### config.mk
export PLATFORM = asap7
export DESIGN_NAME = mips_multicycle_controller
export DESIGN_NICKNAME = d
export VERILOG_FILES = /design/src/rtl/mips_multicycle_controller.sv
export SDC_FILE = /design/constraint.sdc
export NUM_CORES = 1
export LEC_CHECK = 0
export BUFFER_PORTS_ARGS = -buffer_cell BUFx2_ASAP7_75t_R
export CAP_MARGIN = 20
export CORE_MARGIN = 1
export CORE_UTILIZATION = 50
export CORNER = WC
export DETAILED_ROUTE_END_ITERATION = 8
export GPL_TIMING_DRIVEN = 0
export PLACE_DENSITY = 0.92
export REMOVE_ABC_BUFFERS = 1
export SYNTH_ARGS = -nofsm -noshare
export SYNTH_HDL_FRONTEND = slang
export SYNTH_SLANG_ARGS = --single-unit
### constraint.sdc
# times in ps, capacitances in fF
create_clock -name clk -period 400 [get_ports clk]
set_input_delay 80 -clock clk [delete_from_list [all_inputs] [get_ports clk]]
set_output_delay 80 -clock clk [all_outputs]
set_load 0.5 [all_outputs]
### src/rtl/mips_multicycle_controller.sv
// mips_multicycle_controller
//
// Moore-style control unit for a multi-cycle MIPS datapath. The datapath has
// one shared memory and one ALU. Each instruction is sequenced over several
// states. Memory accesses can stall on a ready handshake. An unsupported
// opcode is flagged in DECODE and abandoned there.
//
// Parameters:
//   BNE_EN        - 1: opcode 6'b000101 (bne) is decoded; 0: it is illegal
//   USE_MEM_READY - 0: mem_ready is ignored and treated as always 1
//
// Ports:
//   clk, rst      - clock (rising edge) and synchronous active-high reset
//   op_code[5:0]  - IR[31:26], held stable by the IR after FETCH completes
//   zero          - ALU zero flag, used by BRANCH
//   mem_ready     - memory access completes in the current cycle
//   ir_w, pc_en   - IR write enable and qualified PC write enable
//   i_or_d        - memory address mux (0 = PC, 1 = ALUOut)
//   mem_w, reg_w  - memory and register-file write enables
//   reg_dest      - write register mux (1 = rd, 0 = rt)
//   mem_to_reg    - write data mux (1 = memory data, 0 = ALUOut)
//   alu_src_a     - ALU A mux (0 = PC, 1 = register A)
//   alu_src_b     - ALU B mux (00 = B, 01 = 4, 10 = sign-ext imm, 11 = imm<<2)
//   pc_src        - next-PC mux (00 = ALU result, 01 = ALUOut, 10 = jump)
//   alu_op        - ALU decoder control (00 = add, 01 = sub, 10 = funct)
//   instr_done    - one-cycle pulse in the last cycle of every instruction
//   illegal_op    - one-cycle pulse in DECODE for an unsupported opcode
//   state[3:0]    - current state code, for debug
module mips_multicycle_controller #(
  parameter bit BNE_EN        = 1'b1,
  parameter bit USE_MEM_READY = 1'b1
) (
  input  logic       clk,
  input  logic       rst,
  input  logic [5:0] op_code,
  input  logic       zero,
  input  logic       mem_ready,
  output logic       ir_w,
  output logic       pc_en,
  output logic       i_or_d,
  output logic       mem_w,
  output logic       reg_w,
  output logic       reg_dest,
  output logic       mem_to_reg,
  output logic       alu_src_a,
  output logic [1:0] alu_src_b,
  output logic [1:0] pc_src,
  output logic [1:0] alu_op,
  output logic       instr_done,
  output logic       illegal_op,
  output logic [3:0] state
);

  typedef enum logic [3:0] {
    FETCH    = 4'd0,
    DECODE   = 4'd1,
    MEMADR   = 4'd2,
    MEMRD    = 4'd3,
    MEMWB    = 4'd4,
    MEMWR    = 4'd5,
    EXECUTE  = 4'd6,
    ALUWB    = 4'd7,
    BRANCH   = 4'd8,
    ADDIEXEC = 4'd9,
    ADDIWB   = 4'd10,
    JUMP     = 4'd11
  } state_t;

  localparam logic [5:0] OP_RTYPE = 6'b00_0000;
  localparam logic [5:0] OP_J     = 6'b00_0010;
  localparam logic [5:0] OP_BEQ   = 6'b00_0100;
  localparam logic [5:0] OP_BNE   = 6'b00_0101;
  localparam logic [5:0] OP_ADDI  = 6'b00_1000;
  localparam logic [5:0] OP_LW    = 6'b10_0011;
  localparam logic [5:0] OP_SW    = 6'b10_1011;

  // The register is a plain 4-bit vector rather than the enum type. Codes
  // 12-15 have no enum name, and keeping the register plain lets those codes
  // be represented and recovered through the default branch.
  logic [3:0] state_q;
  state_t     next_state;
  logic       ready;
  logic       op_is_bne;

  assign ready     = USE_MEM_READY ? mem_ready : 1'b1;
  assign op_is_bne = BNE_EN && (op_code == OP_BNE);
  assign state     = rst ? 4'd0 : state_q;

  // State register. Reset lands on FETCH at the reset edge. This abandons any
  // instruction in flight before it reaches a write-back state.
  always_ff @(posedge clk) begin
    if (rst) begin
      state_q <= FETCH;
    end else begin
      state_q <= next_state;
    end
  end

  // Next-state and control outputs. Every output depends on the current state
  // only. The exceptions are the ready-qualified enables, the branch decision
  // and the illegal-opcode flag. All outputs are forced low while reset is
  // held, so nothing is written in the reset cycle.
  always_comb begin
    next_state = FETCH;
    ir_w       = 1'b0;
    pc_en      = 1'b0;
    i_or_d     = 1'b0;
    mem_w      = 1'b0;
    reg_w      = 1'b0;
    reg_dest   = 1'b0;
    mem_to_reg = 1'b0;
    alu_src_a  = 1'b0;
    alu_src_b  = 2'b00;
    pc_src     = 2'b00;
    alu_op     = 2'b00;
    instr_done = 1'b0;
    illegal_op = 1'b0;

    case (state_q)
      FETCH: begin
        alu_src_b  = 2'b01;
        ir_w       = ready;
        pc_en      = ready;
        next_state = ready ? DECODE : FETCH;
      end
      DECODE: begin
        // Precompute the branch target into ALUOut while the opcode is decoded.
        alu_src_b = 2'b11;
        case (op_code)
          OP_LW, OP_SW: next_state = MEMADR;
          OP_RTYPE:     next_state = EXECUTE;
          OP_BEQ:       next_state = BRANCH;
          OP_ADDI:      next_state = ADDIEXEC;
          OP_J:         next_state = JUMP;
          OP_BNE: begin
            if (BNE_EN) begin
              next_state = BRANCH;
            end else begin
              illegal_op = 1'b1;
              instr_done = 1'b1;
            end
          end
          default: begin
            illegal_op = 1'b1;
            instr_done = 1'b1;
          end
        endcase
      end
      MEMADR: begin
        alu_src_a  = 1'b1;
        alu_src_b  = 2'b10;
        next_state = (op_code == OP_SW) ? MEMWR : MEMRD;
      end
      MEMRD: begin
        i_or_d     = 1'b1;
        next_state = ready ? MEMWB : MEMRD;
      end
      MEMWR: begin
        i_or_d     = 1'b1;
        mem_w      = 1'b1;
        instr_done = ready;
        next_state = ready ? FETCH : MEMWR;
      end
      MEMWB: begin
        reg_w      = 1'b1;
        mem_to_reg = 1'b1;
        instr_done = 1'b1;
      end
      EXECUTE: begin
        alu_src_a  = 1'b1;
        alu_op     = 2'b10;
        next_state = ALUWB;
      end
      ALUWB: begin
        reg_w      = 1'b1;
        reg_dest   = 1'b1;
        instr_done = 1'b1;
      end
      BRANCH: begin
        alu_src_a  = 1'b1;
        alu_op     = 2'b01;
        pc_src     = 2'b01;
        pc_en      = op_is_bne ? ~zero : zero;
        instr_done = 1'b1;
      end
      ADDIEXEC: begin
        alu_src_a  = 1'b1;
        alu_src_b  = 2'b10;
        next_state = ADDIWB;
      end
      ADDIWB: begin
        reg_w      = 1'b1;
        instr_done = 1'b1;
      end
      JUMP: begin
        pc_src     = 2'b10;
        pc_en      = 1'b1;
        instr_done = 1'b1;
      end
      default: begin
        next_state = FETCH;
      end
    endcase

    if (rst) begin
      next_state = FETCH;
      ir_w       = 1'b0;
      pc_en      = 1'b0;
      i_or_d     = 1'b0;
      mem_w      = 1'b0;
      reg_w      = 1'b0;
      reg_dest   = 1'b0;
      mem_to_reg = 1'b0;
      alu_src_a  = 1'b0;
      alu_src_b  = 2'b00;
      pc_src     = 2'b00;
      alu_op     = 2'b00;
      instr_done = 1'b0;
      illegal_op = 1'b0;
    end
  end

endmodule
==> qor.csv, run 1 <==
metric;value;unit
place_area;12.66;µm²
antenna_left;0;
p_per_area;2218;nW/µm²
reg2regPathDepth;5;
drv_cap;0;
period_minus_slack;432.5;ps
drive_gt1_share;59.03;%
initial_utilization;53.24;%
diodes;0;
numPortBuffers;29;
drt-total-wl;286;µm
final_area;15.24;µm²
cp_max_fo;5;
end_kind;output pin;
hp-start;op_code[5];
syn_avg_cell_area;0.1021;µm²
synth_area_leaders;DFFHQNx1 (11%), OR3x1 (8.5%), AND3x1 (7.6%);
fin_crit_sh;108.1;%
nets;156;
start_kind;flip-flop;
numCtsBuffers;3;
htreeDepth;1;
worstHoldEndpoint;state_q[0];
top_regs;state_q (4);
maxSlewHeadroom;71.70;%
grt-ovfl-total;0;
dieHeight;6.540;µm
rows;16;
setup_ws;-32.50;ps
core;19.36;µm²
timing.rr.start;state_q[2];
worst_pin_slew;90.55;ps
hold_class;in -> reg;
grt_pass1_wl;449;µm
grt_max_degree;14;
max_freq;2312;MHz
vias;1099;
routed-wl-m4;27;µm
dr.pass1.iters;3;
grt_use_total;8.128;%
holdWs;77.45;ps
largest_reg_flops;4;
syn2layout_area_growth;47.81;%
clock_sinks;4;
nFillCells;95;
path_clk_slew;17;ps
final_cells;176;
drtIter0Drc;13;
via_per_inst;6.244;
violations;setup timing;
vdd_ir_drop_max;0.9327;mV
synth_largest_area_cell;DFFHQNx1;
cts_tree;done;
yosysWarnings;1;
fin_worst_skew;3.632;ps
grt_pass1_vias;1043;
r2r_end;state_q[0];
ioPinCount;30;
m2_length;100;µm
root_buffer;BUFx2;
cts_max_path_buffers;2;
synth-seq-cells;4;
async_reset_ff_share;0;%
yosysTopAreaCellShare;11.32;%
ys_seq_area_share;11.32;%
post-dp-hpwl;190.5;µm
gp_congestion;0.4826;
drcViolationCount;0;
synthCells;101;
reg2reg_slack;61;ps
cts_hold_buf;0;
hold_violations;0;
dp.cells;153;
status;finished with violations;
synth-main-ff-cell;DFFHQNx1;
die_area;42.77;µm²
cp.required;320;ps
syn_area;10.31;µm²
synthTopCellsByCount;INVx1 (10), OR3x1 (10), AND3x1 (9), AO21x1 (9), NOR2x1 (7);
rsz0062_at_grt;yes;
leakage;242.5;nW
finalSetupViolations;7;
finish.utilization;78.69;%
die_w;6.540;µm
critPathKind;reg -> out;
p_total;33.79;µW
wl_m3;150;µm
arrival;353;ps
drv_slew;0;
clk_latency;51;ps
regMostFlops;state_q;
synth.distinct_cells;29;
wire_per_inst;1.625;µm
hold_depth;3;
==> area by class of cell <==
class	instances	area (µm²)	share of cell area (%)
clock buffer	3	0.2187	1.435
inverter	10	0.4957	3.254
multi-input combinational	78	8.369	54.93
sequential	4	1.225	8.038
tap	32	0.9331	6.124
timing repair buffer	49	3.995	26.22
==> worst max path at each step <==
| stage | from | end |
|---|---|---|
| after floorplan | state_q[1] | reg_w |
| after global placement | state_q[1] | instr_done |
| after detailed placement | state_q[1] | instr_done |
| after CTS | state_q[0] | pc_en |
| after global routing | state_q[1] | pc_en |
| final | state_q[0] | pc_en |
==> worst max-delay path, stage by stage, from the launching register on <==
cell      delay (ps)
DFFHQNx2         114
BUFx6f            44
AND3x1            31
AND2x6            38
AO32x1            45
BUFx3             28
==> cell usage in the layout, fill, tap and decap left out, types with 3 or more instances in the layout <==
| cell | instances |
|---|---|
| BUFx2 | 37 |
| AOI21x1 | 5 |
| AND2x2 | 5 |
| AND3x1 | 7 |
| BUFx6f | 3 |
| DFFHQNx2 | 4 |
| NAND2x1 | 3 |
| BUFx3 | 11 |
| OR2x2 | 3 |
| AND4x1 | 3 |
| INVx1 | 7 |
| OA21x2 | 4 |
| AO21x1 | 9 |
| NOR2x1 | 5 |
| OR3x1 | 10 |
==> kinds of logic after synthesis <==
logic type             share of synthesized area [%]
AO/OA/AOI/OAI                                  25.46
XOR/XNOR                                       4.809
buffers and inverters                          11.03
flip-flops                                     11.32
AND/OR/NAND/NOR                                47.38
==> per-layer routing <==
layer	share of wire [%]	GRT usage (%)	vias to the layer above
M7	0	0	-
M6	0	0	0
M5	2.8	3.279	0
M4	9.4	1.500	11
M3	52	18.02	92
M2	35	16.19	557
M1	-	-	439
==> timing repair <==
action	CTS	global route
gates resized for setup	21	7
pin swaps	7	5
cloned	0	0
setup buffers	14	6
setup endpoints to repair	19	12
==> metrics by stage <==
step	TNS, ps	setup WS, ps
6_report	-158.1	-32.50
5_1_grt	-216.9	-38.48
4_1_cts	-139.6	-28.07
3_5_place_dp	-511.9	-93.32
3_3_place_gp	-493.4	-90.41
2_1_floorplan	-88.87	-33.20
==> where the power goes <==
part | total, mW | internal, mW | switching, mW
clock network | 0.00969 | 0.00587 | 0.00382
logic | 0.0139 | 0.00712 | 0.00655
registers | 0.0102 | 0.00976 | 0.000437
total | 0.0338 | 0.0227 | 0.0108
Note: power is estimated with default switching activity, not from simulation.
==> run 2, diff against run 1 <==
SKIP_LAST_GASP = 1   (was not set)
==> run 2 against run 1 <==
  * The flow still finishes with violations (setup timing)
  * Sequential power about the same
  * Worst hold slack improved by 0.18 ps
  * Critical path depth increased by 1
  * Cell count increased by 0.57%
  * Cell area increased by 0.86%
  * Worst setup slack got worse by 1.2 ps
  * Highest routed layer unchanged
  * Wire length increased by 1.7%
  * Critical endpoint is now reg_w
  * Clock skew decreased by 0.26 ps
  * Clock power about the same
  * Register-to-register slack got worse by 28 ps
  * Critical path type unchanged
==> qor.csv, run 2 (synthesis results as in run 1) <==
metric;value;unit
status;finished with violations;
violations;setup timing;
gp_congestion;0.4826;
post-dp-hpwl;190.5;µm
dieHeight;6.540;µm
hold_class;in -> reg;
start_kind;flip-flop;
numPortBuffers;29;
rsz0062_at_grt;yes;
cp_max_fo;5;
fin_crit_sh;108.4;%
worst_pin_slew;93.96;ps
regMostFlops;state_q;
critPathKind;reg -> out;
die_w;6.540;µm
maxSlewHeadroom;70.64;%
fin_worst_skew;3.370;ps
via_per_inst;6.373;
htreeDepth;1;
vias;1128;
cp.required;320;ps
max_freq;2306;MHz
drcViolationCount;0;
rows;16;
hold_violations;0;
arrival;354;ps
grt_pass1_wl;455;µm
dp.cells;153;
drv_slew;0;
final_cells;177;
syn2layout_area_growth;49.08;%
path_clk_slew;16;ps
cts_tree;done;
end_kind;output pin;
nets;157;
nFillCells;94;
largest_reg_flops;4;
drt-total-wl;291;µm
diodes;0;
drive_gt1_share;60.00;%
final_cell_mix;BUFx2 (41), OR3x1 (10), AO21x1 (9);
grt_max_degree;14;
dr.pass1.iters;3;
core;19.36;µm²
cts_hold_buf;0;
vdd_ir_drop_max;0.9695;mV
p_total;33.90;µW
wire_per_inst;1.644;µm
antenna_left;0;
final_common_cell;BUFx2;
grt_pass1_vias;1067;
die_area;42.77;µm²
setup_ws;-33.70;ps
holdWs;77.63;ps
top_regs;state_q (4);
leakage;245.2;nW
p_per_area;2206;nW/µm²
ioPinCount;30;
numCtsBuffers;3;
cts_max_path_buffers;2;
finalSetupViolations;7;
clock_sinks;4;
clk_latency;51;ps
grt-ovfl-total;0;
grt_use_total;8.338;%
drtIter0Drc;31;
drv_cap;0;
root_buffer;BUFx2;
period_minus_slack;433.7;ps
initial_utilization;53.24;%
-- run 2: changes by cell type in the layout (fill, tap and decap cells not counted) --
cell    before  now
AND3x1       7    6
AND3x2       1    2
BUFx3       11    7
BUFx2       37   41
BUFx6f       3    5
BUFx5        1    0
-- run 2: worst max-delay path: stages, from the launching register on --
cell,delay [ps]
DFFHQNx2,114
INVx2,37
NAND2x2,28
AND4x1,33
AO21x1,32
AND2x2,29
BUFx2,28
-- run 2: worst paths after layout --
kind / slack, ps / endpoint / startpoint / cells past startpoint
max: -34 / reg_w / state_q[0] / 6
min: 78 / state_q[0] / op_code[5] / 3
max reg2reg: 33 / state_q[2] / state_q[1] / 7
min reg2reg: 142 / state_q[3] / state_q[0] / 2
-- run 2: metal layers --
| layer | global-route usage [%] | vias up | routed length, µm |
|---|---|---|---|
| M1 | - | 441 | - |
| M2 | 15.58 | 570 | 96 |
| M3 | 18.70 | 98 | 150 |
| M4 | 1.500 | 19 | 29 |
| M5 | 4.303 | 0 | 15 |
| M6 | 0 | 0 | 0 |
| M7 | 0 | - | 0 |
-- run 2: layout make-up --
cell class / count / area [µm²] / share of cell area [%]
multi-input cells: 78 / 8.384 / 54.55
repair buffers: 50 / 4.112 / 26.76
flip-flops and latches: 4 / 1.225 / 7.970
well taps: 32 / 0.9331 / 6.072
inverters: 10 / 0.4957 / 3.226
clock buffers: 3 / 0.2187 / 1.423
-- run 2: per-stage QoR --
stage / setup slack, ps / TNS [ps] / util (%) / cell area [µm²]
2_1_floorplan: -33.20 / -88.87 / - / 9.608
4_1_cts: -28.07 / -149.9 / 75.53 / 14.62
3_5_place_dp: -93.32 / -511.9 / 65.36 / 12.66
6_report: -33.70 / -158.7 / 79.37 / 15.37
5_1_grt: -45.62 / -229.6 / 79.37 / 15.37
3_3_place_gp: -90.41 / -493.4 / 65.36 / 12.66
-- run 2: power by group --
part	switching, mW	internal, mW
logic	0.00668	0.00709
registers	0.000453	0.00976
clock network	0.00380	0.00587
-- run 2: what timing repair did --
action / 4_1_cts / 5_1_grt
gates resized for setup: 19 / 8
cloned: 0 / 0
endpoints found under the setup margin: 19 / 12
endpoints found under the hold margin: 0 / 0
pin swaps: 4 / 5
setup buffers: 14 / 7
==> run 3, diff against run 2 <==
ABC_AREA = 1   (was not set)
CORE_UTILIZATION = 53   (was 50)
==> run 3 against run 2 <==
  * Cell area is 25% higher
  * The flow still finishes with violations (setup timing)
  * Synthesized cell count is 26% higher
  * Largest power group unchanged
  * Clock power is 2.2% lower
  * Worst hold slack better by 24 ps
  * Sequential share of layout area is 1.6 points lower
  * Sequential power is 6% higher
  * Power is 26% higher
  * Die area is 16% higher
  * Critical endpoint is now illegal_op
==> qor.csv, run 3 <==
metric;value;unit
synth_largest_area_cell;NOR2x1;
fin_worst_skew;2.033;ps
synth_area_leaders;NOR2x1 (16%), NAND2x1 (14%), DFFHQNx1 (8.6%);
cp_max_fo;3;
vias;1248;
diodes;0;
fin_crit_sh;115.2;%
worstPathCellList;BUFx3 > NAND3x1 > NOR2x1 > NAND2x1 > NOR2x1 > NAND2x1 > INVx1 > BUFx2;
cts_hold_buf;0;
synthTopCellsByCount;NOR2x1 (24), NAND2x1 (22), INVx1 (15), AOI21x1 (10);
drtIter0Drc;4;
die_area;49.62;µm²
final_cells;215;
synthCells;127;
nets;191;
ioPinCount;30;
drcViolationCount;0;
rsz0062_at_grt;yes;
top_regs;state_q (4);
clk_latency;50;ps
core;24.14;µm²
ys_seq_area_share;8.649;%
synth-main-ff-cell;DFFHQNx1;
dr.pass1.iters;2;
maxSlewHeadroom;66.03;%
synth.distinct_cells;24;
timing.rr.start;state_q[1];
cp.required;320;ps
status;finished with violations;
grt_use_total;8.598;%
period_minus_slack;460.8;ps
setup_ws;-60.83;ps
yosysWarnings;1;
critPathSlowestCell;DFFHQNx2;
final_cell_mix;BUFx2 (36), NOR2x1 (22), NAND2x1 (17);
max_freq;2170;MHz
largest_reg_flops;4;
reg2reg_slack;10;ps
hold_violations;0;
hp-start;mem_ready;
hold_class;in -> reg;
yosysTopAreaCellShare;15.57;%
yosysMostFrequentCell;NOR2x1;
root_buffer;BUFx2;
cts_tree;done;
via_per_inst;5.805;
syn_area;13.49;µm²
path_buf_inv;3;
leakage;306.6;nW
drt-total-wl;366;µm
initial_utilization;55.86;%
final_common_cell;BUFx2;
end_kind;output pin;
nFillCells;114;
worst_pin_slew;108.7;ps
die_w;7.044;µm
rows;18;
path_clk_slew;15;ps
drv_cap;0;
pre_cts_slack;-48.52;ps
drive_gt1_share;52.51;%
regMostFlops;state_q;
arrival;381;ps
drv_slew;0;
wire_per_inst;1.702;µm
p_per_area;2219;nW/µm²
synth-seq-cells;4;
grt_pass1_vias;1231;
critPathTopFamily;simple AND/OR/NAND/NOR gates;
worstHoldEndpoint;state_q[0];
vdd_ir_drop_max;1.534;mV
r2r_end;state_q[1];
dp.cells;185;
numCtsBuffers;3;
hold_depth;4;
syn_avg_cell_area;0.1062;µm²
syn2layout_area_growth;42.60;%
dieHeight;7.044;µm
max_stage_delay;99;ps
start_kind;flip-flop;
finalSetupViolations;15;
numPortBuffers;29;
grt_max_degree;11;
cts_max_path_buffers;2;
clock_sinks;4;
reg2regPathDepth;8;
grt-ovfl-total;0;
post-dp-hpwl;215;µm
grt_pass1_wl;548;µm
gp_congestion;0.4911;
htreeDepth;1;
critPathKind;reg -> out;
antenna_left;0;
async_reset_ff_share;0;%
violations;setup timing;
run 3: changes by cell type after synthesis, moves of 5 or more:
cell	change
INVx1	+5
AO21x1	-5
NOR2x2	+6
AOI21x1	+5
OR3x1	-10
NAND2x1	+17
NOR2x1	+17
run 3: cells by family (layout without fill, tap and decap cells):
group           Yosys count  count (layout)  share of synthesized area, %
compound gates           23              23                         19.46
buf+inv                  28              80                         17.19
flops                     4               4                         8.649
simple gates             72              72                         54.70
run 3: layout make-up:
type / instances / area, µm² / area share, %
sequential: 4 / 1.225 / 6.368
timing repair buffer: 56 / 4.884 / 25.40
inverter: 21 / 1.196 / 6.217
tap: 36 / 1.050 / 5.459
clock buffer: 3 / 0.2187 / 1.137
multi-input combinational: 95 / 10.66 / 55.42
run 3: how the worst max path moves through the flow:
stage,depth (start not counted),startpoint,endpoint,slack [ps]
after floorplan,6,state_q[1],illegal_op,0.3
after global placement,7,state_q[1],illegal_op,-47
after detailed placement,7,state_q[1],illegal_op,-49
after CTS,8,state_q[1],illegal_op,-45
after global routing,8,state_q[1],illegal_op,-69
final,8,state_q[1],illegal_op,-61
run 3: worst min-delay path, cell delays in order:
cell and delay (ps):
BUFx2 32, AOI21x1 18, NOR3x1 21, AOI21x1 16
run 3: stage by stage:
stage	utilization [%]	total power [mW]	area, µm²	hold WS, ps	TNS [ps]
after floorplan	-	0.02237	12.32	102.4	0
after global placement	64.13	0.02712	15.48	147.9	-157.4
after detailed placement	64.13	0.02744	15.48	148.1	-176.2
after CTS	74.76	0.03956	18.05	94.62	-190.5
after global routing	79.65	0.04392	19.23	101.8	-491.0
final	79.65	0.04268	19.23	101.2	-384.9
run 3: report_power, final:
group,total [mW],internal (mW),switching (mW)
Clock,0.00946,0.00587,0.00359
Combinational,0.0224,0.00989,0.0122
Sequential,0.0108,0.0100,0.000815
Total,0.0427,0.0258,0.0166
run 3: layer usage:
metal	vias up	track usage [%]	wire, µm
M7	-	0	0
M3	69	21.81	210
M2	664	15.15	115
M6	0	0	0
M1	495	-	-
M4	20	1.002	23
M5	0	2.901	17
run 3: repair_timing:
item	in CTS	in global routing
gates resized for setup	17	21
setup buffers	19	11
pin swaps	8	7
setup endpoints to repair	16	18
